This run uses the ASAP7 PDK with modified .lib files. The gates' delay, capacitance and power values were changed, so the results differ from those of the original ASAP7. The other PDK files (.lef, .gds, wire RC) are unchanged.

==> src/rtl/mac_vector_accumulator_pkg.sv <==
// mac_pkg: shared types and helpers for the vector multiply-accumulate block.
//   state_e       - control FSM states (idle, accumulating, draining, holding a result)
//   clog2         - ceiling log2 used to size the reduction tree
//   prod_width    - width of one full-precision signed product
//   tree_width    - width of the reduced sum of all lanes
//   sat_to_result - clip a signed accumulator value into a narrower signed result
package mac_pkg;

  typedef enum logic [1:0] {
    StIdle,
    StAccum,
    StDrain,
    StHold
  } state_e;

  // Widest accumulator the saturation helper handles; callers sign-extend into it.
  // RESULT_WIDTH is expected to be strictly below this.
  localparam int unsigned SatMaxWidth = 64;

  typedef struct packed {
    logic                          sat;
    logic signed [SatMaxWidth-1:0] value;
  } sat_result_t;

  function automatic int unsigned clog2(input int unsigned n);
    int unsigned r;
    int unsigned v;
    r = 0;
    v = 1;
    while (v < n) begin
      v = v << 1;
      r++;
    end
    return r;
  endfunction

  function automatic int unsigned prod_width(input int unsigned dw, input int unsigned ww);
    return dw + ww;
  endfunction

  // The tree adds one bit of growth per level.
  function automatic int unsigned tree_width(input int unsigned pw, input int unsigned lanes);
    return pw + clog2(lanes);
  endfunction

  // Only the low result_width bits of .value are meaningful to the caller.
  function automatic sat_result_t sat_to_result(input logic signed [SatMaxWidth-1:0] acc,
                                                input int unsigned result_width);
    logic signed [SatMaxWidth-1:0] max_v;
    logic signed [SatMaxWidth-1:0] min_v;
    sat_result_t r;
    max_v   = (64'sd1 <<< (result_width - 1)) - 64'sd1;
    min_v   = -(64'sd1 <<< (result_width - 1));
    r.sat   = 1'b0;
    r.value = acc;
    if (acc > max_v) begin
      r.sat   = 1'b1;
      r.value = max_v;
    end else if (acc < min_v) begin
      r.sat   = 1'b1;
      r.value = min_v;
    end
    return r;
  endfunction

endpackage

==> src/rtl/mac_vector_accumulator_if.sv <==
// Stream bundle between the layer sequencer, the accumulator and the activation stage.
//   in_valid/in_ready/in_last      - beat handshake and end-of-vector marker
//   bias_value                     - per-vector signed bias (used on the first beat only)
//   input_vector/weight_vector     - LANES packed signed elements, lane i at [i*W +: W]
//   out_valid/out_ready            - result handshake
//   output_value/saturated         - saturated signed result and clip flag
// master: sequencer/consumer side; slave: the accumulator.
interface mac_vector_accumulator_if #(
  parameter int unsigned DATA_WIDTH   = 8,
  parameter int unsigned WEIGHT_WIDTH = 8,
  parameter int unsigned LANES        = 4,
  parameter int unsigned RESULT_WIDTH = 16
) ();

  logic                             in_valid;
  logic                             in_ready;
  logic                             in_last;
  logic signed [RESULT_WIDTH-1:0]   bias_value;
  logic [LANES*DATA_WIDTH-1:0]      input_vector;
  logic [LANES*WEIGHT_WIDTH-1:0]    weight_vector;
  logic                             out_valid;
  logic                             out_ready;
  logic signed [RESULT_WIDTH-1:0]   output_value;
  logic                             saturated;

  modport master (
    output in_valid, in_last, bias_value, input_vector, weight_vector, out_ready,
    input  in_ready, out_valid, output_value, saturated
  );

  modport slave (
    input  in_valid, in_last, bias_value, input_vector, weight_vector, out_ready,
    output in_ready, out_valid, output_value, saturated
  );

endinterface

==> src/rtl/mac_vector_accumulator_adder_tree.sv <==
// mac_adder_tree: registered-input signed reduction of LANES values.
//   clk, reset_n - clock, asynchronous active-low reset
//   load         - capture products into the input register
//   products     - LANES packed signed values of IN_WIDTH bits
//   sum          - signed sum of the registered values, IN_WIDTH+clog2(LANES) bits
module mac_adder_tree
  import mac_pkg::*;
#(
  parameter int unsigned LANES     = 4,
  parameter int unsigned IN_WIDTH  = 16,
  localparam int unsigned OUT_WIDTH = IN_WIDTH + clog2(LANES)
) (
  input  logic                        clk,
  input  logic                        reset_n,
  input  logic                        load,
  input  logic [LANES*IN_WIDTH-1:0]   products,
  output logic signed [OUT_WIDTH-1:0] sum
);

  localparam int unsigned Levels = clog2(LANES);
  localparam int unsigned Nodes  = 1 << Levels;

  logic [LANES*IN_WIDTH-1:0] prod_q;

  always_ff @(posedge clk or negedge reset_n) begin
    if (!reset_n) begin
      prod_q <= '0;
    end else if (load) begin
      prod_q <= products;
    end
  end

  // Level 0 holds the leaves (padded with zeros to a power of two); each further level
  // halves the node count and widens by one bit so no pairwise sum can overflow.
  for (genvar l = 0; l <= Levels; l++) begin : g_lvl
    localparam int unsigned LvlWidth = IN_WIDTH + l;
    localparam int unsigned LvlNodes = Nodes >> l;
    logic [LvlWidth-1:0] node [LvlNodes];

    if (l == 0) begin : g_leaf
      for (genvar i = 0; i < LvlNodes; i++) begin : g_n
        if (i < LANES) begin : g_lane
          assign node[i] = prod_q[i*IN_WIDTH +: IN_WIDTH];
        end else begin : g_pad
          assign node[i] = '0;
        end
      end
    end else begin : g_add
      for (genvar i = 0; i < LvlNodes; i++) begin : g_n
        logic [LvlWidth-2:0] a;
        logic [LvlWidth-2:0] b;
        assign a       = g_lvl[l-1].node[2*i];
        assign b       = g_lvl[l-1].node[2*i+1];
        assign node[i] = {a[LvlWidth-2], a} + {b[LvlWidth-2], b};
      end
    end
  end

  assign sum = g_lvl[Levels].node[0];

endmodule

==> src/rtl/mac_vector_accumulator.sv <==
// mac_vector_accumulator: pipelined LANES-wide signed dot product with bias and saturation.
//   clk, reset_n - clock, asynchronous active-low reset
//   soft_clear   - synchronous abort of the current vector (highest priority)
//   bus (slave)  - beat stream in, result stream out (see mac_vector_accumulator_if)
// Pipeline: stage 1 = registered products (inside the tree), stage 2 = accumulator,
// then the saturated output register loaded on entry to StHold.
module mac_vector_accumulator
  import mac_pkg::*;
#(
  parameter int unsigned DATA_WIDTH   = 8,
  parameter int unsigned WEIGHT_WIDTH = 8,
  parameter int unsigned LANES        = 4,
  parameter int unsigned ACC_WIDTH    = 32,
  parameter int unsigned RESULT_WIDTH = 16
) (
  input logic                     clk,
  input logic                     reset_n,
  input logic                     soft_clear,
  mac_vector_accumulator_if.slave bus
);

  localparam int unsigned ProdWidth = prod_width(DATA_WIDTH, WEIGHT_WIDTH);
  localparam int unsigned TreeWidth = tree_width(ProdWidth, LANES);

  state_e state_q, state_d;

  logic                           ready_en_q;
  logic                           accept;
  logic                           first_beat;
  logic                           load_out;

  logic [LANES*ProdWidth-1:0]     prod_flat;
  logic signed [TreeWidth-1:0]    tree_sum;

  logic                           s1_valid_q;
  logic                           s1_first_q;
  logic                           s1_last_q;
  logic signed [RESULT_WIDTH-1:0] s1_bias_q;

  logic                           s2_last_q;
  logic signed [ACC_WIDTH-1:0]    acc_q, acc_d;

  logic signed [RESULT_WIDTH-1:0] out_value_q;
  logic                           out_sat_q;

  sat_result_t                    sat_res;
  logic                           unused_sat_hi;

  // in_ready stays low while reset is held and rises on the first clock after release.
  assign bus.in_ready = ready_en_q && ((state_q == StIdle) || (state_q == StAccum));
  assign accept       = bus.in_valid && bus.in_ready && !soft_clear;
  assign first_beat   = (state_q == StIdle);

  for (genvar l = 0; l < LANES; l++) begin : g_prod
    logic signed [DATA_WIDTH-1:0]   x;
    logic signed [WEIGHT_WIDTH-1:0] w;
    assign x = bus.input_vector[l*DATA_WIDTH +: DATA_WIDTH];
    assign w = bus.weight_vector[l*WEIGHT_WIDTH +: WEIGHT_WIDTH];
    assign prod_flat[l*ProdWidth +: ProdWidth] = ProdWidth'(x) * ProdWidth'(w);
  end

  mac_adder_tree #(
    .LANES    (LANES),
    .IN_WIDTH (ProdWidth)
  ) u_tree (
    .clk      (clk),
    .reset_n  (reset_n),
    .load     (accept),
    .products (prod_flat),
    .sum      (tree_sum)
  );

  always_ff @(posedge clk or negedge reset_n) begin
    if (!reset_n) begin
      ready_en_q <= 1'b0;
    end else begin
      ready_en_q <= 1'b1;
    end
  end

  // Stage 1 side-band: travels alongside the registered products in the tree.
  always_ff @(posedge clk or negedge reset_n) begin
    if (!reset_n) begin
      s1_valid_q <= 1'b0;
      s1_first_q <= 1'b0;
      s1_last_q  <= 1'b0;
      s1_bias_q  <= '0;
    end else if (soft_clear) begin
      s1_valid_q <= 1'b0;
    end else begin
      s1_valid_q <= accept;
      if (accept) begin
        s1_first_q <= first_beat;
        s1_last_q  <= bus.in_last;
        if (first_beat) begin
          s1_bias_q <= bus.bias_value;
        end
      end
    end
  end

  // Stage 2: a first beat restarts from the bias; bubbles leave the accumulator alone.
  always_comb begin
    acc_d = acc_q;
    if (s1_valid_q) begin
      if (s1_first_q) begin
        acc_d = ACC_WIDTH'(s1_bias_q) + ACC_WIDTH'(tree_sum);
      end else begin
        acc_d = acc_q + ACC_WIDTH'(tree_sum);
      end
    end
  end

  always_ff @(posedge clk or negedge reset_n) begin
    if (!reset_n) begin
      acc_q     <= '0;
      s2_last_q <= 1'b0;
    end else if (soft_clear) begin
      acc_q     <= '0;
      s2_last_q <= 1'b0;
    end else begin
      acc_q     <= acc_d;
      s2_last_q <= s1_valid_q && s1_last_q;
    end
  end

  always_comb begin
    state_d  = state_q;
    load_out = 1'b0;
    if (soft_clear) begin
      state_d = StIdle;
    end else begin
      unique case (state_q)
        StIdle: begin
          if (accept) begin
            state_d = bus.in_last ? StDrain : StAccum;
          end
        end
        StAccum: begin
          if (accept && bus.in_last) begin
            state_d = StDrain;
          end
        end
        StDrain: begin
          // s2_last_q means acc_q now holds the finished dot product.
          if (s2_last_q) begin
            state_d  = StHold;
            load_out = 1'b1;
          end
        end
        StHold: begin
          if (bus.out_ready) begin
            state_d = StIdle;
          end
        end
        default: state_d = StIdle;
      endcase
    end
  end

  always_ff @(posedge clk or negedge reset_n) begin
    if (!reset_n) begin
      state_q <= StIdle;
    end else begin
      state_q <= state_d;
    end
  end

  assign sat_res       = sat_to_result(SatMaxWidth'(acc_q), RESULT_WIDTH);
  assign unused_sat_hi = ^sat_res.value[SatMaxWidth-1:RESULT_WIDTH];

  // Result registers keep their value after the handshake until the next result.
  always_ff @(posedge clk or negedge reset_n) begin
    if (!reset_n) begin
      out_value_q <= '0;
      out_sat_q   <= 1'b0;
    end else if (load_out) begin
      out_value_q <= sat_res.value[RESULT_WIDTH-1:0];
      out_sat_q   <= sat_res.sat;
    end
  end

  assign bus.out_valid    = (state_q == StHold);
  assign bus.output_value = out_value_q;
  assign bus.saturated    = out_sat_q;

endmodule

==> src/flat_wrapper.sv <==
// flat-port wrapper written by rule: the top's interface ports become plain ports
module mac_vector_accumulator_flat import mac_pkg::*;
#(
  parameter int unsigned DATA_WIDTH   = 8,
  parameter int unsigned WEIGHT_WIDTH = 8,
  parameter int unsigned LANES        = 4,
  parameter int unsigned ACC_WIDTH    = 32,
  parameter int unsigned RESULT_WIDTH = 16
)
  (clk, reset_n, soft_clear, bus_in_valid, bus_in_last, bus_bias_value, bus_input_vector, bus_weight_vector, bus_out_ready, bus_in_ready, bus_out_valid, bus_output_value, bus_saturated);
  mac_vector_accumulator_if #(.DATA_WIDTH(DATA_WIDTH), .WEIGHT_WIDTH(WEIGHT_WIDTH), .LANES(LANES), .RESULT_WIDTH(RESULT_WIDTH)) bus_i ();
  input logic clk;
  input logic reset_n;
  input logic soft_clear;
  input wire logic [$bits(bus_i.in_valid)-1:0] bus_in_valid;
  input wire logic [$bits(bus_i.in_last)-1:0] bus_in_last;
  input wire logic [$bits(bus_i.bias_value)-1:0] bus_bias_value;
  input wire logic [$bits(bus_i.input_vector)-1:0] bus_input_vector;
  input wire logic [$bits(bus_i.weight_vector)-1:0] bus_weight_vector;
  input wire logic [$bits(bus_i.out_ready)-1:0] bus_out_ready;
  output wire logic [$bits(bus_i.in_ready)-1:0] bus_in_ready;
  output wire logic [$bits(bus_i.out_valid)-1:0] bus_out_valid;
  output wire logic [$bits(bus_i.output_value)-1:0] bus_output_value;
  output wire logic [$bits(bus_i.saturated)-1:0] bus_saturated;
  assign bus_i.in_valid = bus_in_valid;
  assign bus_i.in_last = bus_in_last;
  assign bus_i.bias_value = bus_bias_value;
  assign bus_i.input_vector = bus_input_vector;
  assign bus_i.weight_vector = bus_weight_vector;
  assign bus_i.out_ready = bus_out_ready;
  assign bus_in_ready = bus_i.in_ready;
  assign bus_out_valid = bus_i.out_valid;
  assign bus_output_value = bus_i.output_value;
  assign bus_saturated = bus_i.saturated;
  mac_vector_accumulator #(.DATA_WIDTH(DATA_WIDTH), .WEIGHT_WIDTH(WEIGHT_WIDTH), .LANES(LANES), .ACC_WIDTH(ACC_WIDTH), .RESULT_WIDTH(RESULT_WIDTH)) u_core (.clk(clk), .reset_n(reset_n), .soft_clear(soft_clear), .bus(bus_i));
endmodule
==> config.mk <==
export PLATFORM = asap7
export DESIGN_NAME = mac_vector_accumulator_flat
export DESIGN_NICKNAME = d
export VERILOG_FILES = /design/src/rtl/mac_vector_accumulator_pkg.sv /design/src/rtl/mac_vector_accumulator_if.sv /design/src/rtl/mac_vector_accumulator_adder_tree.sv /design/src/rtl/mac_vector_accumulator.sv /design/src/flat_wrapper.sv
export SDC_FILE = /design/constraint.sdc
export NUM_CORES = 1
export LEC_CHECK = 0
export BC_NLDM_LIB_FILES = /design/modified/asap7sc7p5t_AO_RVT_FF_nldm_211120.lib /design/modified/asap7sc7p5t_INVBUF_RVT_FF_nldm_220122.lib /design/modified/asap7sc7p5t_OA_RVT_FF_nldm_211120.lib /design/modified/asap7sc7p5t_SIMPLE_RVT_FF_nldm_211120.lib /design/modified/asap7sc7p5t_SEQ_RVT_FF_nldm_220123.lib
export BUFFER_PORTS_ARGS = -buffer_cell BUFx4_ASAP7_75t_R
export CAP_MARGIN = 20
export CORE_UTILIZATION = 40
export CORNER = BC
export CTS_BUF_LIST = BUFx2_ASAP7_75t_R
export DETAILED_ROUTE_END_ITERATION = 6
export PLACE_DENSITY = 0.62
export SYNTH_ARGS = -nofsm -noshare
export SYNTH_HDL_FRONTEND = slang
export SYNTH_SLANG_ARGS = --single-unit
==> constraint.sdc <==
# times in ps, capacitances in fF
create_clock -name clk -period 1110 [get_ports clk]
set_clock_uncertainty 15 [all_clocks]
set_input_delay 111 -clock clk [delete_from_list [all_inputs] [get_ports clk]]
set_output_delay 111 -clock clk [all_outputs]
set_load 1 [all_outputs]
==> asap7_excerpts/config.mk <==
# From asap7/config.mk (excerpt)
# The design's config.mk overrides what is set with ?=.
export DONT_USE_CELLS          = *x1p*_ASAP7* *xp*_ASAP7*
export DONT_USE_CELLS          += SDF* ICG*
export IO_PLACER_H             ?= M4
export IO_PLACER_V             ?= M5
export PLACE_DENSITY ?= 0.60
export MIN_ROUTING_LAYER       ?= M2
export MIN_CLK_ROUTING_LAYER   ?= M4
export MAX_ROUTING_LAYER       ?= M7
==> asap7_excerpts/tech.lef <==
# From asap7/lef/asap7_tech_1x_201209.lef (excerpt)
LAYER M2
  TYPE ROUTING ;
  DIRECTION HORIZONTAL ;
  WIDTH 0.018 ;
  PITCH 0.045 0.036 ;
END M2
LAYER M3
  TYPE ROUTING ;
  DIRECTION VERTICAL ;
  PITCH 0.036 ;
  WIDTH 0.018 ;
END M3
LAYER M4
  TYPE ROUTING ;
  DIRECTION HORIZONTAL ;
  PITCH 0.048 ;
  WIDTH 0.024 ;
END M4
LAYER M5
  TYPE ROUTING ;
  DIRECTION VERTICAL ;
  PITCH 0.048 ;
  WIDTH 0.024 ;
END M5
LAYER M6
  TYPE ROUTING ;
  DIRECTION HORIZONTAL ;
  PITCH 0.064 ;
  WIDTH 0.032 ;
END M6
LAYER M7
  TYPE ROUTING ;
  DIRECTION VERTICAL ;
  PITCH 0.064 ;
  WIDTH 0.032 ;
  TYPE ROUTING ;
  DIRECTION VERTICAL ;
END M7
# From asap7/lef/asap7sc7p5t_28_R_1x_220121a.lef (excerpt)
SITE asap7sc7p5t
  CLASS CORE ;
  SIZE 0.054 BY 0.270 ;
END asap7sc7p5t
==> asap7_excerpts/setRC.tcl <==
# From asap7/setRC.tcl (excerpt)
# kohm/um and fF/um, for estimates until the routed wires are extracted.
set_layer_rc -layer M2 -resistance 4.62311E-02 -capacitance 1.84542E-01
set_layer_rc -layer M3 -resistance 3.63251E-02 -capacitance 1.53955E-01
set_layer_rc -layer M4 -resistance 2.03083E-02 -capacitance 1.89434E-01
set_layer_rc -layer M5 -resistance 1.93005E-02 -capacitance 1.71593E-01
set_layer_rc -layer M6 -resistance 1.18619E-02 -capacitance 1.76146E-01
set_layer_rc -layer M7 -resistance 1.25311E-02 -capacitance 1.47030E-01
set_wire_rc -signal -resistance 3.23151E-02 -capacitance 1.73323E-01
set_wire_rc -clock -resistance 5.13971E-02 -capacitance 1.44549E-01
==> asap7_excerpts/modified/cells.lib <==
/* Modified .lib (not the original ASAP7 values) */
/* An excerpt, not the whole library; the values are the modified ones that the flow read. Cells:
   for some kinds of gate, the type with the most total area after synthesis of the first run. It
   also covers part of the worst setup path after synthesis of the first run. Some of that path's
   arcs have their delay table, with only the index points near the path's slews and loads. Where
   several tables fit an arc's edges, the slowest sets its delay; tables that set no delay on this
   path are left out. Further tables are examples, with their first few index points only. Units and
   nominal conditions, the same in each file, are given once. Other cells, attributes and tables are
   omitted. */
/* /design/modified/asap7sc7p5t_AO_RVT_FF_nldm_211120.lib (modified) */
library (asap7sc7p5t_AO_RVT_FF_nldm_211120) {
  delay_model : table_lookup;
  capacitive_load_unit (1,ff);
  leakage_power_unit : "1pW";
  time_unit : "1ps";
  voltage_unit : "1V";
  input_threshold_pct_fall : 50;
  input_threshold_pct_rise : 50;
  nom_voltage : 0.77;
  output_threshold_pct_fall : 50;
  output_threshold_pct_rise : 50;
  slew_lower_threshold_pct_fall : 10;
  slew_lower_threshold_pct_rise : 10;
  slew_upper_threshold_pct_fall : 90;
  slew_upper_threshold_pct_rise : 90;
  lu_table_template (delay_template_7x7_x1) {
    variable_1 : input_net_transition;
    variable_2 : total_output_net_capacitance;
  }
  cell (AO21x1_ASAP7_75t_R) {
    area : 0.08748;
    leakage_power () {
      value : 91.0368;
    }
    pin (Y) {
      direction : output;
      function : "(A1 * A2) + (B)";
      timing () {
        related_pin : "A2";
        timing_sense : positive_unate;
        timing_type : combinational;
        cell_rise (delay_template_7x7_x1) {
          index_1 ("40, 80, 160");
          index_2 ("0.72, 1.44, 2.88");
          values ( \
            "23.6762, 26.6093, 31.8935", \
            "28.3106, 31.2979, 36.5384", \
            "34.0305, 37.2481, 42.6414" \
          );
        }
      }
    }
    pin (A1) {
      direction : input;
      capacitance : 0.620008;
    }
    pin (A2) {
      direction : input;
      capacitance : 0.634173;
    }
    pin (B) {
      direction : input;
      capacitance : 0.634463;
    }
  }
}
/* /design/modified/asap7sc7p5t_INVBUF_RVT_FF_nldm_220122.lib (modified) */
library (asap7sc7p5t_INVBUF_RVT_FF_nldm_211120) {
  lu_table_template (delay_template_7x7_x1) {
    variable_1 : input_net_transition;
    variable_2 : total_output_net_capacitance;
  }
  cell (BUFx2_ASAP7_75t_R) {
    area : 0.0729;
    leakage_power () {
      value : 87.8484;
    }
    pin (Y) {
      direction : output;
      function : "A";
      timing () {
        related_pin : "A";
        timing_sense : positive_unate;
        timing_type : combinational;
        cell_rise (delay_template_7x7_x1) {
          index_1 ("5, 10");
          index_2 ("5.76, 11.52");
          values ( \
            "26.3683, 36.9995", \
            "28.4761, 39.1054" \
          );
        }
      }
    }
    pin (A) {
      direction : input;
      capacitance : 0.403929;
    }
  }
  cell (INVx1_ASAP7_75t_R) {
    area : 0.04374;
    leakage_power () {
      value : 54.1429;
    }
    pin (Y) {
      direction : output;
      function : "!A";
      timing () {
        related_pin : "A";
        timing_sense : negative_unate;
        timing_type : combinational;
        cell_fall (delay_template_7x7_x1) {
          index_1 ("10, 20, 40");
          index_2 ("0.72, 1.44, 2.88, 5.76");
          values ( \
            "10.4615, 14.048, 20.1244, 31.815", \
            "13.1713, 17.9836, 25.4153, 37.6111", \
            "16.5513, 23.0396, 33.0889, 48.2323" \
          );
        }
      }
    }
    pin (A) {
      direction : input;
      capacitance : 0.615344;
    }
  }
}
/* /design/modified/asap7sc7p5t_OA_RVT_FF_nldm_211120.lib (modified) */
library (asap7sc7p5t_OA_RVT_FF_nldm_211120) {
  lu_table_template (delay_template_7x7_x1) {
    variable_1 : input_net_transition;
    variable_2 : total_output_net_capacitance;
  }
  cell (OA21x2_ASAP7_75t_R) {
    area : 0.10206;
    leakage_power () {
      value : 187.061;
    }
    pin (Y) {
      direction : output;
      function : "(A1 * B) + (A2 * B)";
      timing () {
        related_pin : "A1";
        timing_sense : positive_unate;
        timing_type : combinational;
        cell_rise (delay_template_7x7_x1) {
          index_1 ("5, 10, 20");
          index_2 ("1.44, 2.88, 5.76");
          values ( \
            "18.9361, 22, 27.248", \
            "20.7055, 23.7701, 29.0141", \
            "24.0979, 27.1309, 32.3642" \
          );
        }
      }
    }
    pin (A1) {
      direction : input;
      capacitance : 0.513236;
    }
    pin (A2) {
      direction : input;
      capacitance : 0.538247;
    }
    pin (B) {
      direction : input;
      capacitance : 0.528146;
    }
  }
}
/* /design/modified/asap7sc7p5t_SIMPLE_RVT_FF_nldm_211120.lib (modified) */
library (asap7sc7p5t_SIMPLE_RVT_FF_nldm_250407) {
  lu_table_template (delay_template_7x7) {
    variable_1 : input_net_transition;
    variable_2 : total_output_net_capacitance;
  }
  power_lut_template (power_template_7x7) {
    variable_1 : input_transition_time;
    variable_2 : total_output_net_capacitance;
  }
  cell (AND2x2_ASAP7_75t_R) {
    area : 0.08748;
    cell_leakage_power : 79.5089;
    leakage_power () {
      value : 79.5089;
    }
    pin (Y) {
      direction : output;
      function : "(A * B)";
      timing () {
        related_pin : "A";
        timing_sense : positive_unate;
        timing_type : combinational;
        cell_fall (delay_template_7x7) {
          index_1 ("40, 80");
          index_2 ("2.88, 5.76, 11.52");
          values ( \
            "47.7432, 54.5772, 66.8414", \
            "61.063, 68.1638, 80.6105" \
          );
        }
      }
    }
    pin (A) {
      direction : input;
      capacitance : 0.469387;
    }
    pin (B) {
      direction : input;
      capacitance : 0.478919;
    }
  }
  cell (FAx1_ASAP7_75t_R) {
    area : 0.20412;
    cell_leakage_power : 116.344;
    leakage_power () {
      value : 116.344;
    }
    pin (CON) {
      direction : output;
      function : "(!A * !B) + (!A * !CI) + (!B * !CI)";
      timing () {
        related_pin : "CI";
        timing_sense : negative_unate;
        timing_type : combinational;
        when : "(A * !B)";
        cell_fall (delay_template_7x7) {
          index_1 ("20, 40");
          index_2 ("1.44, 2.88");
          values ( \
            "20.7266, 27.4397", \
            "26.2341, 34.1246" \
          );
        }
      }
      internal_power () {
        related_pin : "CI";
        rise_power (power_template_7x7) {
          index_1 ("5, 10");
          index_2 ("0.72, 1.44, 2.88");
          values ( \
            "0.55252, 0.556325, 0.559128", \
            "0.544389, 0.550356, 0.55551" \
          );
        }
      }
    }
    pin (SN) {
      direction : output;
      function : "(A * B * !CI) + (A * !B * CI) + (!A * B * CI) + (!A * !B * !CI)";
    }
    pin (A) {
      direction : input;
      capacitance : 1.63462;
    }
    pin (B) {
      direction : input;
      capacitance : 1.79358;
    }
    pin (CI) {
      direction : input;
      capacitance : 1.32103;
    }
  }
  cell (NAND2x1_ASAP7_75t_R) {
    area : 0.08748;
    cell_leakage_power : 60.6089;
    leakage_power () {
      value : 60.6089;
    }
    pin (Y) {
      direction : output;
      function : "(!A) + (!B)";
      timing () {
        related_pin : "A";
        timing_sense : negative_unate;
        timing_type : combinational;
        cell_rise (delay_template_7x7) {
          index_1 ("5, 10");
          index_2 ("0.72, 1.44");
          values ( \
            "10.4692, 13.1722", \
            "12.6819, 15.4011" \
          );
        }
      }
    }
    pin (A) {
      direction : input;
      capacitance : 1.00345;
    }
    pin (B) {
      direction : input;
      capacitance : 1.00491;
    }
  }
  cell (NOR2x1_ASAP7_75t_R) {
    area : 0.08748;
    cell_leakage_power : 63.7633;
    leakage_power () {
      value : 63.7633;
    }
    pin (Y) {
      direction : output;
      function : "(!A * !B)";
    }
    pin (A) {
      direction : input;
      capacitance : 1.07855;
    }
    pin (B) {
      direction : input;
      capacitance : 1.09315;
    }
  }
  cell (NOR3x1_ASAP7_75t_R) {
    area : 0.16038;
    pin (Y) {
      direction : output;
      function : "(!A * !B * !C)";
      timing () {
        related_pin : "C";
        timing_sense : negative_unate;
        timing_type : combinational;
        cell_fall (delay_template_7x7) {
          index_1 ("5, 10, 20, 40");
          index_2 ("0.72, 1.44");
          values ( \
            "14.8632, 17.7967", \
            "17.1998, 20.1583", \
            "21.8456, 25.0212", \
            "28.6046, 32.6394" \
          );
        }
      }
    }
    pin (A) {
      direction : input;
      capacitance : 1.42088;
    }
    pin (B) {
      direction : input;
      capacitance : 1.38253;
    }
    pin (C) {
      direction : input;
      capacitance : 1.34363;
    }
  }
  cell (OR2x2_ASAP7_75t_R) {
    area : 0.08748;
    pin (Y) {
      direction : output;
      function : "(A) + (B)";
      timing () {
        related_pin : "B";
        timing_sense : positive_unate;
        timing_type : combinational;
        cell_rise (delay_template_7x7) {
          index_1 ("20, 40, 80");
          index_2 ("1.44, 2.88, 5.76");
          values ( \
            "22.8087, 25.8076, 31.1167", \
            "27.7545, 30.8343, 36.2289", \
            "34.2659, 37.4915, 42.9773" \
          );
        }
      }
    }
    pin (A) {
      direction : input;
      capacitance : 0.545413;
    }
    pin (B) {
      direction : input;
      capacitance : 0.54344;
    }
  }
  cell (OR3x1_ASAP7_75t_R) {
    area : 0.08748;
    cell_leakage_power : 58.2454;
    leakage_power () {
      value : 58.2454;
    }
    pin (Y) {
      direction : output;
      function : "(A) + (B) + (C)";
    }
    pin (A) {
      direction : input;
      capacitance : 0.62101;
    }
    pin (B) {
      direction : input;
      capacitance : 0.582528;
    }
    pin (C) {
      direction : input;
      capacitance : 0.613955;
    }
  }
  cell (TIEHIx1_ASAP7_75t_R) {
    area : 0.04374;
    cell_leakage_power : 0.821604;
    leakage_power () {
      value : 0.821604;
    }
    pin (H) {
      direction : output;
      function : "1";
    }
  }
  cell (XNOR2x2_ASAP7_75t_R) {
    area : 0.16038;
    cell_leakage_power : 192.956;
    leakage_power () {
      value : 192.956;
    }
    pin (Y) {
      direction : output;
      function : "(A * B) + (!A * !B)";
      timing () {
        related_pin : "A";
        timing_sense : non_unate;
        timing_type : combinational;
        cell_rise (delay_template_7x7) {
          index_1 ("5, 10");
          index_2 ("1.44, 2.88");
          values ( \
            "19.6985, 21.8526", \
            "20.7962, 22.9553" \
          );
        }
      }
      internal_power () {
        related_pin : "B";
        rise_power (power_template_7x7) {
          index_1 ("5, 10");
          index_2 ("1.44, 2.88, 5.76");
          values ( \
            "1.60157, 1.62685, 1.6483", \
            "1.58628, 1.61004, 1.6328" \
          );
        }
      }
    }
    pin (A) {
      direction : input;
      capacitance : 1.08224;
    }
    pin (B) {
      direction : input;
      capacitance : 1.01434;
    }
  }
}
/* /design/modified/asap7sc7p5t_SEQ_RVT_FF_nldm_220123.lib (modified) */
library (asap7sc7p5t_SEQ_RVT_FF_nldm_220123) {
  lu_table_template (delay_template_7x7) {
    variable_1 : input_net_transition;
    variable_2 : total_output_net_capacitance;
  }
  power_lut_template (passive_power_template_7x1) {
    variable_1 : input_transition_time;
  }
  cell (DFFASRHQNx1_ASAP7_75t_R) {
    area : 0.37908;
    leakage_power () {
      value : 232.619;
    }
    pin (QN) {
      direction : output;
      function : "IQN";
      timing () {
        related_pin : "CLK";
        timing_sense : non_unate;
        timing_type : rising_edge;
        cell_fall (delay_template_7x7) {
          index_1 ("5, 10");
          index_2 ("0.72, 1.44");
          values ( \
            "63.9142, 70.7712", \
            "66.5956, 73.4613" \
          );
        }
      }
    }
    pin (CLK) {
      direction : input;
      capacitance : 0.427679;
      internal_power () {
        when : "(!D * !RESETN * !SETN * !QN)";
        rise_power (passive_power_template_7x1) {
          index_1 ("5, 10, 20");
          values ( \
            "0.431505, 0.425261, 0.419214" \
          );
        }
      }
    }
    pin (D) {
      direction : input;
      capacitance : 0.529915;
    }
    pin (RESETN) {
      direction : input;
      capacitance : 0.682473;
    }
    pin (SETN) {
      direction : input;
      capacitance : 0.989791;
    }
    ff (IQN,IQNN) {
      clear : "!SETN";
      clocked_on : "CLK";
      next_state : "!D";
      preset : "!RESETN";
    }
  }
}
(results with the modified .lib)
=== Word-level counts from Yosys, hierarchy flattened ===
Cells that the tools add are included.

* Add/sub/neg operators: 5
* Multipliers: 4
* Magnitude comparators: 2
* Eq/ne operators: 7
* Multiplexer cells: 17
* Bitwise logic cells: 1
* Reductions and logical operators: 12

{| class="wikitable"
|+ Operators by type and width
! cell !! number
|-
| $mux W65 || 2
|-
| $mux W32 || 3
|-
| $mul A8 B8 Y16 || 4
|-
| $add A16 B16 Y17 || 2
|-
| $add A32 B18 Y32 || 1
|-
| $gt A32 B16 Y1 const B || 1
|-
| $lt A32 B16 Y1 const B || 1
|-
| $add A16 B18 Y19 || 1
|-
| $add A17 B17 Y18 || 1
|-
| $mux W2 || 6
|-
| $pmux W2 S4 || 1
|-
| $ne A3 B2 Y1 const B || 2
|-
| $ne A3 B3 Y1 const B || 2
|-
| $logic_and A1 B1 Y1 || 5
|-
| $mux W1 || 5
|-
| $eq A2 B2 Y1 const B || 2
|-
| $reduce_and A4 Y1 || 1
|-
| $reduce_and A3 Y1 || 1
|-
| $eq A2 B1 Y1 const B || 1
|-
| $logic_not A2 Y1 || 1
|-
| $reduce_and A2 Y1 || 1
|-
| $reduce_bool A2 Y1 || 1
|-
| $logic_not A1 Y1 || 1
|-
| $logic_or A1 B1 Y1 || 1
|-
| $not A1 Y1 || 1
|}

* Bits in registers: 136
* Logic and storage cells: 59

=== Depth between registers and ports, before layout ===
Gate-level depths: netlist of the first run.

* Depth after elaboration: 9
* Depth in mapped cells: 30

=== Modules after synthesis ===
Synthesis of the first run repeated with hierarchy kept, for this count alone.

* Cell total of the unflattened synthesis: 2430
* Area total of the unflattened synthesis: 289.850 um^2

{| class="wikitable"
|+ By module, submodules not included
! module !! instances !! cells each !! area each (um^2) !! sequential area each (um^2)
|-
| mac_vector_accumulator || 1 || 1972 || 227.871 || 27.294
|-
| mac_adder_tree || 1 || 458 || 61.980 || 24.261
|}

=== Worst setup path after synthesis of the first run ===
Ideal clock, no wire load.

* Path type: reg2reg
* Start: reg u_core.u_tree.prod_q[17]
* End: reg u_core.acc_q[26]
* Library setup time: 10.7 ps
* Arrival: 911.4 ps
* Required time: 1084.3 ps
* Slack: 172.8 ps
* Stages on the path, launching flop included: 31
* Clock period less this slack: 937.2 ps
* Cells stage by stage: DFFASRHQNx1 INVx1 FAx1 FAx1 AND2x2 INVx1 FAx1 INVx1 FAx1 INVx1 FAx1 NAND2x1 AO222x2 OA31x2 AO31x2 MAJx2 OA22x2 OA31x2 MAJx2 MAJx2 MAJx2 MAJx2 MAJx2 FAx1 INVx1 FAx1 AO21x1 BUFx2 OR2x2 NOR3x1 OR3x1

* Longest elaborated chain between the ends: 6

{| class="wikitable"
|+ Ends and longest elaborated chain
! item !! RTL line !! RTL
|-
| start, declared || mac_vector_accumulator_adder_tree.sv:23 || <nowiki>logic [LANES*IN_WIDTH-1:0] prod_q;</nowiki>
|-
| start signal, assigned || mac_vector_accumulator_adder_tree.sv:29 || <nowiki>prod_q <= products;</nowiki>
|-
| $add A16 B16 Y17 * || mac_vector_accumulator_adder_tree.sv:54 || <nowiki>assign node[i] = {a[LvlWidth-2], a} + {b[LvlWidth-2], b};</nowiki>
|-
| $add A17 B17 Y18 * || mac_vector_accumulator_adder_tree.sv:54 ||
|-
| $add A32 B18 Y32 / $add A16 B18 Y19 (equally long branches) || mac_vector_accumulator.sv:109, mac_vector_accumulator.sv:107 ||
|-
| $mux W32 * || mac_vector_accumulator.sv:106 || <nowiki>if (s1_first_q) begin</nowiki>
|-
| $mux W32 * || mac_vector_accumulator.sv:105 || <nowiki>if (s1_valid_q) begin</nowiki>
|-
| $mux W32 * || mac_vector_accumulator.sv:118 || <nowiki>end else if (soft_clear) begin</nowiki>
|-
| end signal, assigned || mac_vector_accumulator.sv:116 || <nowiki>acc_q <= '0;</nowiki>
|-
| end signal, assigned || mac_vector_accumulator.sv:119 || <nowiki>acc_q <= '0;</nowiki>
|-
| end signal, assigned || mac_vector_accumulator.sv:122 || <nowiki>acc_q <= acc_d;</nowiki>
|-
| end, declared || mac_vector_accumulator.sv:41 || <nowiki>logic signed [ACC_WIDTH-1:0] acc_q, acc_d;</nowiki>
|}

Mark *: on every way between the ends. The rest lies on a longest branch, timed or not. The select of a mux whose other input is x is not followed.
A chain may end at the register's enable or synchronous reset.

=== Worst setup path after layout of the first run ===
* Start: reg u_core.u_tree.prod_q[17]
* End: reg u_core.acc_q[23]

Same word-level chain as after synthesis.

=== Use of the excerpt's cells after synthesis of the first run ===
{| class="wikitable"
|+ Instances and area
! library cell !! number !! area (um^2)
|-
| DFFASRHQNx1 || 136 || 51.555
|-
| FAx1 || 232 || 47.356
|-
| XNOR2x2 || 175 || 28.066
|-
| INVx1 || 486 || 21.258
|-
| AND2x2 || 241 || 21.083
|-
| NAND2x1 || 158 || 13.822
|-
| OA21x2 || 116 || 11.839
|-
| AO21x1 || 130 || 11.372
|-
| BUFx2 || 152 || 11.081
|-
| NOR2x1 || 69 || 6.036
|-
| OR3x1 || 40 || 3.499
|-
| OR2x2 || 39 || 3.412
|-
| NOR3x1 || 7 || 1.123
|-
| TIEHIx1 || 1 || 0.044
|-
| types not in the excerpt (40) || 551 || 70.101
|-
| all cells || 2533 || 301.646
|}

=== Worst setup path after synthesis of the first run, arc by arc ===
Ideal clock, no wire load.

* Path type: reg2reg
* Launch clock arrival: 0.0 ps

{| class="wikitable"
|+ Arcs
! library cell !! pins !! edges !! input slew (ps) !! load capacitance (fF) !! cell delay (ps) !! arrival at the output (ps)
|-
| DFFASRHQNx1 || CLK to QN || rise to fall || 0.0 || 0.62 || 60.2 || 60.2
|-
| INVx1 || A to Y || fall to rise || 23.9 || 2.30 || 26.9 || 87.1
|-
| FAx1 || B to SN || rise to fall || 34.2 || 1.32 || 47.2 || 134.4
|-
| FAx1 || CI to SN || fall to fall || 34.1 || 2.10 || 58.6 || 192.9
|-
| AND2x2 || A to Y || fall to fall || 46.5 || 3.94 || 52.4 || 245.4
|-
| INVx1 || A to Y || fall to rise || 24.8 || 1.32 || 21.2 || 266.5
|-
| FAx1 || CI to CON || rise to fall || 25.5 || 2.40 || 26.9 || 293.5
|-
| FAx1 || CON to SN || fall to rise || 46.9 || 0.62 || 18.9 || 312.4
|-
| INVx1 || A to Y || rise to fall || 30.9 || 3.59 || 33.0 || 345.3
|-
| FAx1 || B to CON || fall to rise || 42.4 || 0.62 || 27.1 || 372.5
|-
| INVx1 || A to Y || rise to fall || 34.1 || 1.32 || 20.6 || 393.0
|-
| FAx1 || CI to CON || fall to rise || 25.2 || 3.94 || 41.1 || 434.1
|-
| (+8 left out) || -- || -- || -- || -- || -- || --
|-
| MAJx2 || C to Y || fall to fall || 12.8 || 0.86 || 22.9 || 645.0
|-
| MAJx2 || C to Y || fall to fall || 8.4 || 2.77 || 25.5 || 670.5
|-
| MAJx2 || C to Y || fall to fall || 14.9 || 0.86 || 23.5 || 694.0
|-
| MAJx2 || C to Y || fall to fall || 8.3 || 1.32 || 22.6 || 716.6
|-
| FAx1 || CI to CON || fall to rise || 11.6 || 0.62 || 16.6 || 733.2
|-
| INVx1 || A to Y || rise to fall || 36.5 || 1.32 || 21.1 || 754.4
|-
| FAx1 || CI to CON || fall to rise || 26.0 || 2.29 || 31.7 || 786.0
|-
| AO21x1 || A2 to Y || rise to rise || 50.0 || 0.40 || 23.5 || 809.6
|-
| BUFx2 || A to Y || rise to rise || 8.9 || 7.23 || 30.7 || 840.3
|-
| OR2x2 || B to Y || rise to rise || 33.2 || 1.29 || 25.8 || 866.1
|-
| NOR3x1 || C to Y || rise to fall || 10.5 || 0.58 || 16.8 || 882.9
|-
| OR3x1 || B to Y || fall to fall || 22.8 || 0.53 || 28.5 || 911.4
|}

* Arrival: 911.4 ps
* Required time: 1084.3 ps
* Slack: 172.8 ps

(results with the modified .lib)
==> metrics.txt, run 1 <==
HP Class in2reg; R2R depth 29; top cell type by total area after synthesis DFFASRHQNx1; area fraction in compound gates after synthesis 0.181; highest clock rate 0.965 GHz; max-cap viol count 0; largest stage delay on the critical path 76 ps; All-Layer GR Usage 0.0839; IO Count 105; adder-cell area share of the yosys netlist 0.190; number of global-route vias before repair 19400; Slew @ Worst Pin 242 ps; CTS tree built; Warnings, synthesis 1; Slew Limit Fails 0; share of the synthesized area in the top cell type 0.171; Initial Util 0.403; register area share after synthesis 0.171; antenna cells 0; cell depth of the worst hold path 2; CP Capture Type flop; asr flop ratio synth 1.00; Relative slew margins 0.245; Rows 101; post-synthesis xor/xnor area fraction 0.128; register bit total from synthesis 136; drt drc 0; Die W 29.5 µm; Post-CTS Setup Bufs 0; first-pass GRT wire length 9.61 mm; area grow syn2layout 4.32%; clock buffer depth 2; First DRT Iteration DRCs 525; setup TNS 0 ps; largest net degree at the start of global routing 87; H-tree levels 4; DP Wirelength 4.80 mm; setup slack after layout 73.4 ps; Antenna Nets Post-Route 0; total grt overflow 0; Buffers on Ports 104; Hold Slack 20.3 ps; Via density 7.07; status finished clean; startpoint types flop; FF-to-FF End u_core.acc_q[23]$_DFFE_PN0P_; Sinks on Clock Net 136; critical path type reg2reg; wire length per cell 2.03 µm; # setup viols final 0; post-synth cell types 54; total die area 868 µm²; Worst-Skew Late Latency 87 ps; ys flop type DFFASRHQNx1; maximum fanout along the worst path 19; FF-to-FF Start u_core.u_tree.prod_q[17]$_DFFE_PN0P_; Worst Hold End u_core.state_q[1]$_DFFE_PN0P_; Top cell by count, worst path FAx1; Final period util 0.934; CP Data Required Time 1178 ps; HP Start soft_clear; commonest non-fill, non-tap cell in the layout INVx1; Chip Height 29.5 µm; most frequent cells in the layout INVx1 (487), AND2x2 (241), FAx1 (232); reg2reg setup slack 73 ps; pre-CTS setup slack 84.1 ps; simple-gate portion of the synthesized area 0.213; synthesized netlist cell count 2533; main combinational cell family by area after synthesis simple AND/OR/NAND/NOR gates; clock slew at reported path FFs 32 ps; DRT Wirelength 5.85 mm; Vias 20400; Post-Syn Area 302 µm²; core area 748 µm²; Clock Tree Root BUFx2; Fin. Hold Viols 0; Inserted Clock Buffers 17; nets@finish 2941; top cells by area, synth DFFASRHQNx1 (17%), FAx1 (16%), XNOR2x2 (9.3%), INVx1 (7.0%), AND2x2 (7.0%); RSZ-0062 raised after global routing no; Crit-path slowest cell DFFASRHQNx1; Worst EP arrival 1105 ps; ratio of cells with drive above 1 in the final layout 0.363; drt first pass iters 6; fin crit period 1037 ps; Post-Syn Area per Cell 0.119 µm²; routability cong. 0.585
sequential cells by signal, summed over array words and instances, names as in the netlist:
name	flops
u_core.s1_first_q	1
u_core.state_q	2
u_core.s1_bias_q	16
u_core.bus.output_value	16
u_core.s1_valid_q	1
u_core.acc_q	32
u_core.bus.saturated	1
u_core.ready_en_q	1
u_core.s2_last_q	1
u_core.s1_last_q	1
u_core.u_tree.prod_q	64
repair_timing:
item,in CTS,in global routing
endpoints found under the hold margin,3,2
resized for setup,0,0
hold buffers,1,1
per-layer routing:
layer / vias up / track usage / wire length (µm)
M5: 0 / 0.0172 / 137
M6: 0 / 0 / 0
M7: - / 0 / 0
M1: 7557 / - / -
M4: 104 / 0.0169 / 374
M2: 11900 / 0.200 / 2320
M3: 883 / 0.174 / 3020
critical path, delay by kind of cell, from the launching register on:
family                     cells  cell delay [ps]
buffers and inverters          5              134
and+or+nand+nor                2               71
DFF                            1               76
AOI/OAI and AO/OA              9              289
adders and majority gates     13              442
kinds of logic (layout without fill, tap and decap cells):
family | count (synthesis) | in the layout
compound gates | 476 | 476
simple gates | 708 | 708
buf+inv | 663 | 628
flops | 136 | 136
xor+xnor | 241 | 241
fa+ha+maj | 308 | 308
other cells | 1 | 137
worst max path at each step:
stage	from	end	slack (ps)	cells past startpoint
after floorplan	u_core.u_tree.prod_q[17]$_DFFE_PN0P_	u_core.acc_q[26]$_DFFE_PN0P_	173	30
after CTS	u_core.u_tree.prod_q[17]$_DFFE_PN0P_	u_core.acc_q[23]$_DFFE_PN0P_	77	29
after global routing	u_core.u_tree.prod_q[17]$_DFFE_PN0P_	u_core.acc_q[23]$_DFFE_PN0P_	26	29
after detailed placement	u_core.u_tree.prod_q[17]$_DFFE_PN0P_	u_core.acc_q[23]$_DFFE_PN0P_	84	29
after global placement	u_core.u_tree.prod_q[17]$_DFFE_PN0P_	u_core.acc_q[23]$_DFFE_PN0P_	94	29
final	u_core.u_tree.prod_q[17]$_DFFE_PN0P_	u_core.acc_q[23]$_DFFE_PN0P_	73	29
cell type report:
cell class	instances	area, µm²
fillers	3876	433
multi-input cells	1733	215
flip-flops and latches	136	51.6
inverters	487	21.4
repair buffers	111	11.3
well taps	253	7.38
tie cells	137	5.99
clock buffers	17	1.24
clock inverters	13	0.977
synth_stat cells (all sizes together) (14+ instances only):
| cell | instances |
|---|---|
| INV | 487 |
| AND2 | 242 |
| FA | 232 |
| BUF | 176 |
| XNOR2 | 176 |
| NAND2 | 159 |
| DFFASRHQN | 136 |
| AO21 | 130 |
| OA21 | 116 |
| MAJ | 76 |
| AND3 | 71 |
| NOR2 | 69 |
| XOR2 | 65 |
| OA211 | 62 |
| AND4 | 47 |
| OAI21 | 41 |
| OR3 | 41 |
| OR2 | 39 |
| AOI21 | 31 |
| OR4 | 22 |
| AO22 | 14 |
metrics by stage:
stage | util | instances | area, µm²
2_1_floorplan | - | 2669 | 308
3_3_place_gp | 0.417 | 2855 | 312
3_5_place_dp | 0.417 | 2855 | 312
4_1_cts | 0.421 | 2886 | 315
5_1_grt | 0.421 | 2887 | 315
6_report | 0.421 | 2887 | 315
Power of run 1 is not shown: default switching activity piles up to over one toggle a cycle in this logic, so the estimate is an artifact.
==> run 2: changes to the inputs <==
--- a/config.mk
+++ b/config.mk
@@ -5,6 +5,7 @@
 export SDC_FILE = /design/constraint.sdc
 export NUM_CORES = 1
 export LEC_CHECK = 0
+export ABC_AREA = 1
 export BC_NLDM_LIB_FILES = /design/modified/asap7sc7p5t_AO_RVT_FF_nldm_211120.lib /design/modified/asap7sc7p5t_INVBUF_RVT_FF_nldm_220122.lib /design/modified/asap7sc7p5t_OA_RVT_FF_nldm_211120.lib /design/modified/asap7sc7p5t_SIMPLE_RVT_FF_nldm_211120.lib /design/modified/asap7sc7p5t_SEQ_RVT_FF_nldm_220123.lib
 export BUFFER_PORTS_ARGS = -buffer_cell BUFx4_ASAP7_75t_R
 export CAP_MARGIN = 20
(results with the modified .lib)
==> run 2 against run 1 <==
Setup slack better by 89 ps. Non-clock buffer count shrank 3. Die area decreased by 3.4%. Hold slack got worse by 10 ps. Critical path type unchanged. Via count shrank 7.6%. Count of clock-buffer cells in the layout rose by 1. Fmax up 9.3%. Sequential cell count stayed put. Highest routed layer unchanged. Core utilization grew 0.75 points.
==> metrics.txt, run 2 <==
status finished clean; RSZ-0062 raised after global routing no; Clock Tree Root BUFx2; CP Data Required Time 1153 ps; area grow syn2layout 5.89%; HP Class in2async; maximum fanout along the worst path 10; critical path type reg2reg; clock slew at reported path FFs 39 ps; total grt overflow 0; Slew @ Worst Pin 236 ps; All-Layer GR Usage 0.0819; Post-CTS Setup Bufs 0; Final period util 0.854; Buffers on Ports 104; CP Capture Type flop; Hold Slack 10.3 ps; First DRT Iteration DRCs 384; IO Count 105; register area share after synthesis 0.177; Antenna Nets Post-Route 0; post-cts resize count 0; top cell type by total area after synthesis DFFASRHQNx1; Initial Util 0.404; core area 719 µm²; fill count 3700; Crit-path slowest cell FAx1; Worst EP arrival 991 ps; Rows 99; # setup viols final 0; wire length per cell 1.84 µm; ys flop type DFFASRHQNx1; Warnings, synthesis 1; CTS tree built; Sinks on Clock Net 136; Chip Height 29.0 µm; H-tree levels 4; ratio of cells with drive above 1 in the final layout 0.203; most frequent cells in the layout INVx1 (657), NAND2x1 (369), FAx1 (232); Die W 29.0 µm; post-synth cell types 47; most common cell in the synthesized netlist INVx1; clock buffer depth 2; number of global-route vias before repair 18800; drt drc 0; setup TNS 0 ps; Slew Limit Fails 0; nets@finish 3017; largest net degree at the start of global routing 79; DP Wirelength 4.68 mm; Worst-Skew Late Latency 84 ps; fin crit period 948 ps; Largest regs u_core.u_tree.prod_q (64), u_core.acc_q (32); setup slack after layout 162 ps; DRT Wirelength 5.44 mm; Vias 18900; Post-Syn Area 291 µm²; Synth top cells by count INVx1 (656), NAND2x1 (369), FAx1 (232); antenna cells 0; total die area 838 µm²; Post-Syn Area per Cell 0.114 µm²; first-pass GRT wire length 9.05 mm; reg2reg setup slack 162 ps; Inserted Clock Buffers 17; Relative slew margins 0.263; asr flop ratio synth 1.00; startpoint types flop; highest clock rate 1.05 GHz; Largest register FFs 64; top cells by area, synth DFFASRHQNx1 (18%), FAx1 (16%), XOR2x2 (12%), NAND2x1 (11%), INVx1 (9.9%); largest stage delay on the critical path 78 ps; pre-CTS setup slack 171 ps; share of the synthesized area in the top cell type 0.177; drt first pass iters 4; synthesized netlist cell count 2548; routability cong. 0.579; register bit total from synthesis 136; cts-stage hold buffer count 0; Largest Register u_core.u_tree.prod_q; commonest non-fill, non-tap cell in the layout INVx1; Via density 6.38; max-cap viol count 0; Fin. Hold Viols 0
-- run 2: changes by cell type in the layout (fill, tap and decap cells not counted), moves of 55 or more --
| cell | before | now |
|---|---|---|
| OA21x2 | 116 | 43 |
| MAJx2 | 76 | 21 |
| INVx1 | 487 | 657 |
| NOR2x1 | 69 | 225 |
| OA211x2 | 62 | 1 |
| NAND2x1 | 158 | 369 |
| AND2x2 | 241 | 40 |
| XNOR2x2 | 175 | 34 |
| OAI21x1 | 41 | 100 |
| XOR2x2 | 65 | 219 |
-- run 2: cell type report --
class	instances	area, µm²	share of cell area
sequential	136	51.6	0.168
clock buffer	18	1.31	0.00426
multi-input combinational	1634	200	0.651
clock inverter	13	0.962	0.00313
tie	137	5.99	0.0195
timing repair buffer	108	11.0	0.0358
inverter	665	29.3	0.0951
tap	248	7.23	0.0235
-- run 2: final timing paths --
kind	startpoint	endpoint	cells past startpoint
min in group clk	bus_bias_value[12]	u_core.s1_bias_q[12]$_DFFE_PN0P_	2
min	reset_n	u_core.acc_q[30]$_DFFE_PN0P_	1
max	u_core.u_tree.prod_q[1]$_DFFE_PN0P_	u_core.acc_q[26]$_DFFE_PN0P_	28
max reg2reg	u_core.u_tree.prod_q[1]$_DFFE_PN0P_	u_core.acc_q[26]$_DFFE_PN0P_	28
max in group asynchronous	reset_n	u_core.u_tree.prod_q[3]$_DFFE_PN0P_	2
min reg2reg	u_core.u_tree.prod_q[45]$_DFFE_PN0P_	u_core.u_tree.prod_q[45]$_DFFE_PN0P_	1
-- run 2: per-layer routing --
layer	vias to the layer above	wire, µm	GRT usage
M1	7159	-	-
M2	10900	2100	0.190
M3	762	2890	0.178
M4	91	347	0.0152
M5	0	97	0.0122
M6	0	0	0
M7	-	0	0
-- run 2: critical path: cells and delay by family, from the launching register on --
| family | cells | cell delay [ps] |
|---|---|---|
| buffers and inverters | 5 | 160 |
| adders and majority gates | 5 | 192 |
| DFF | 1 | 77 |
| AOI/OAI and AO/OA | 7 | 162 |
| and+or+nand+nor | 10 | 286 |
| xor gates and xnor gates | 1 | 27 |
-- run 2: through the flow --
step	std cells	util	area, µm²
after floorplan	2684	-	297
final	2959	0.428	308
after global placement	2928	0.425	305
after global routing	2959	0.428	308
after detailed placement	2928	0.425	305
after CTS	2959	0.428	308
-- run 2: kinds of logic after synthesis --
kind of cell / share of synthesized area
simple gates: 0.225
flops: 0.177
other cells: 0.000150
buf+inv: 0.133
fa+ha+maj: 0.172
compound gates: 0.152
xor+xnor: 0.141
Power of run 2 is left out for the same reason.
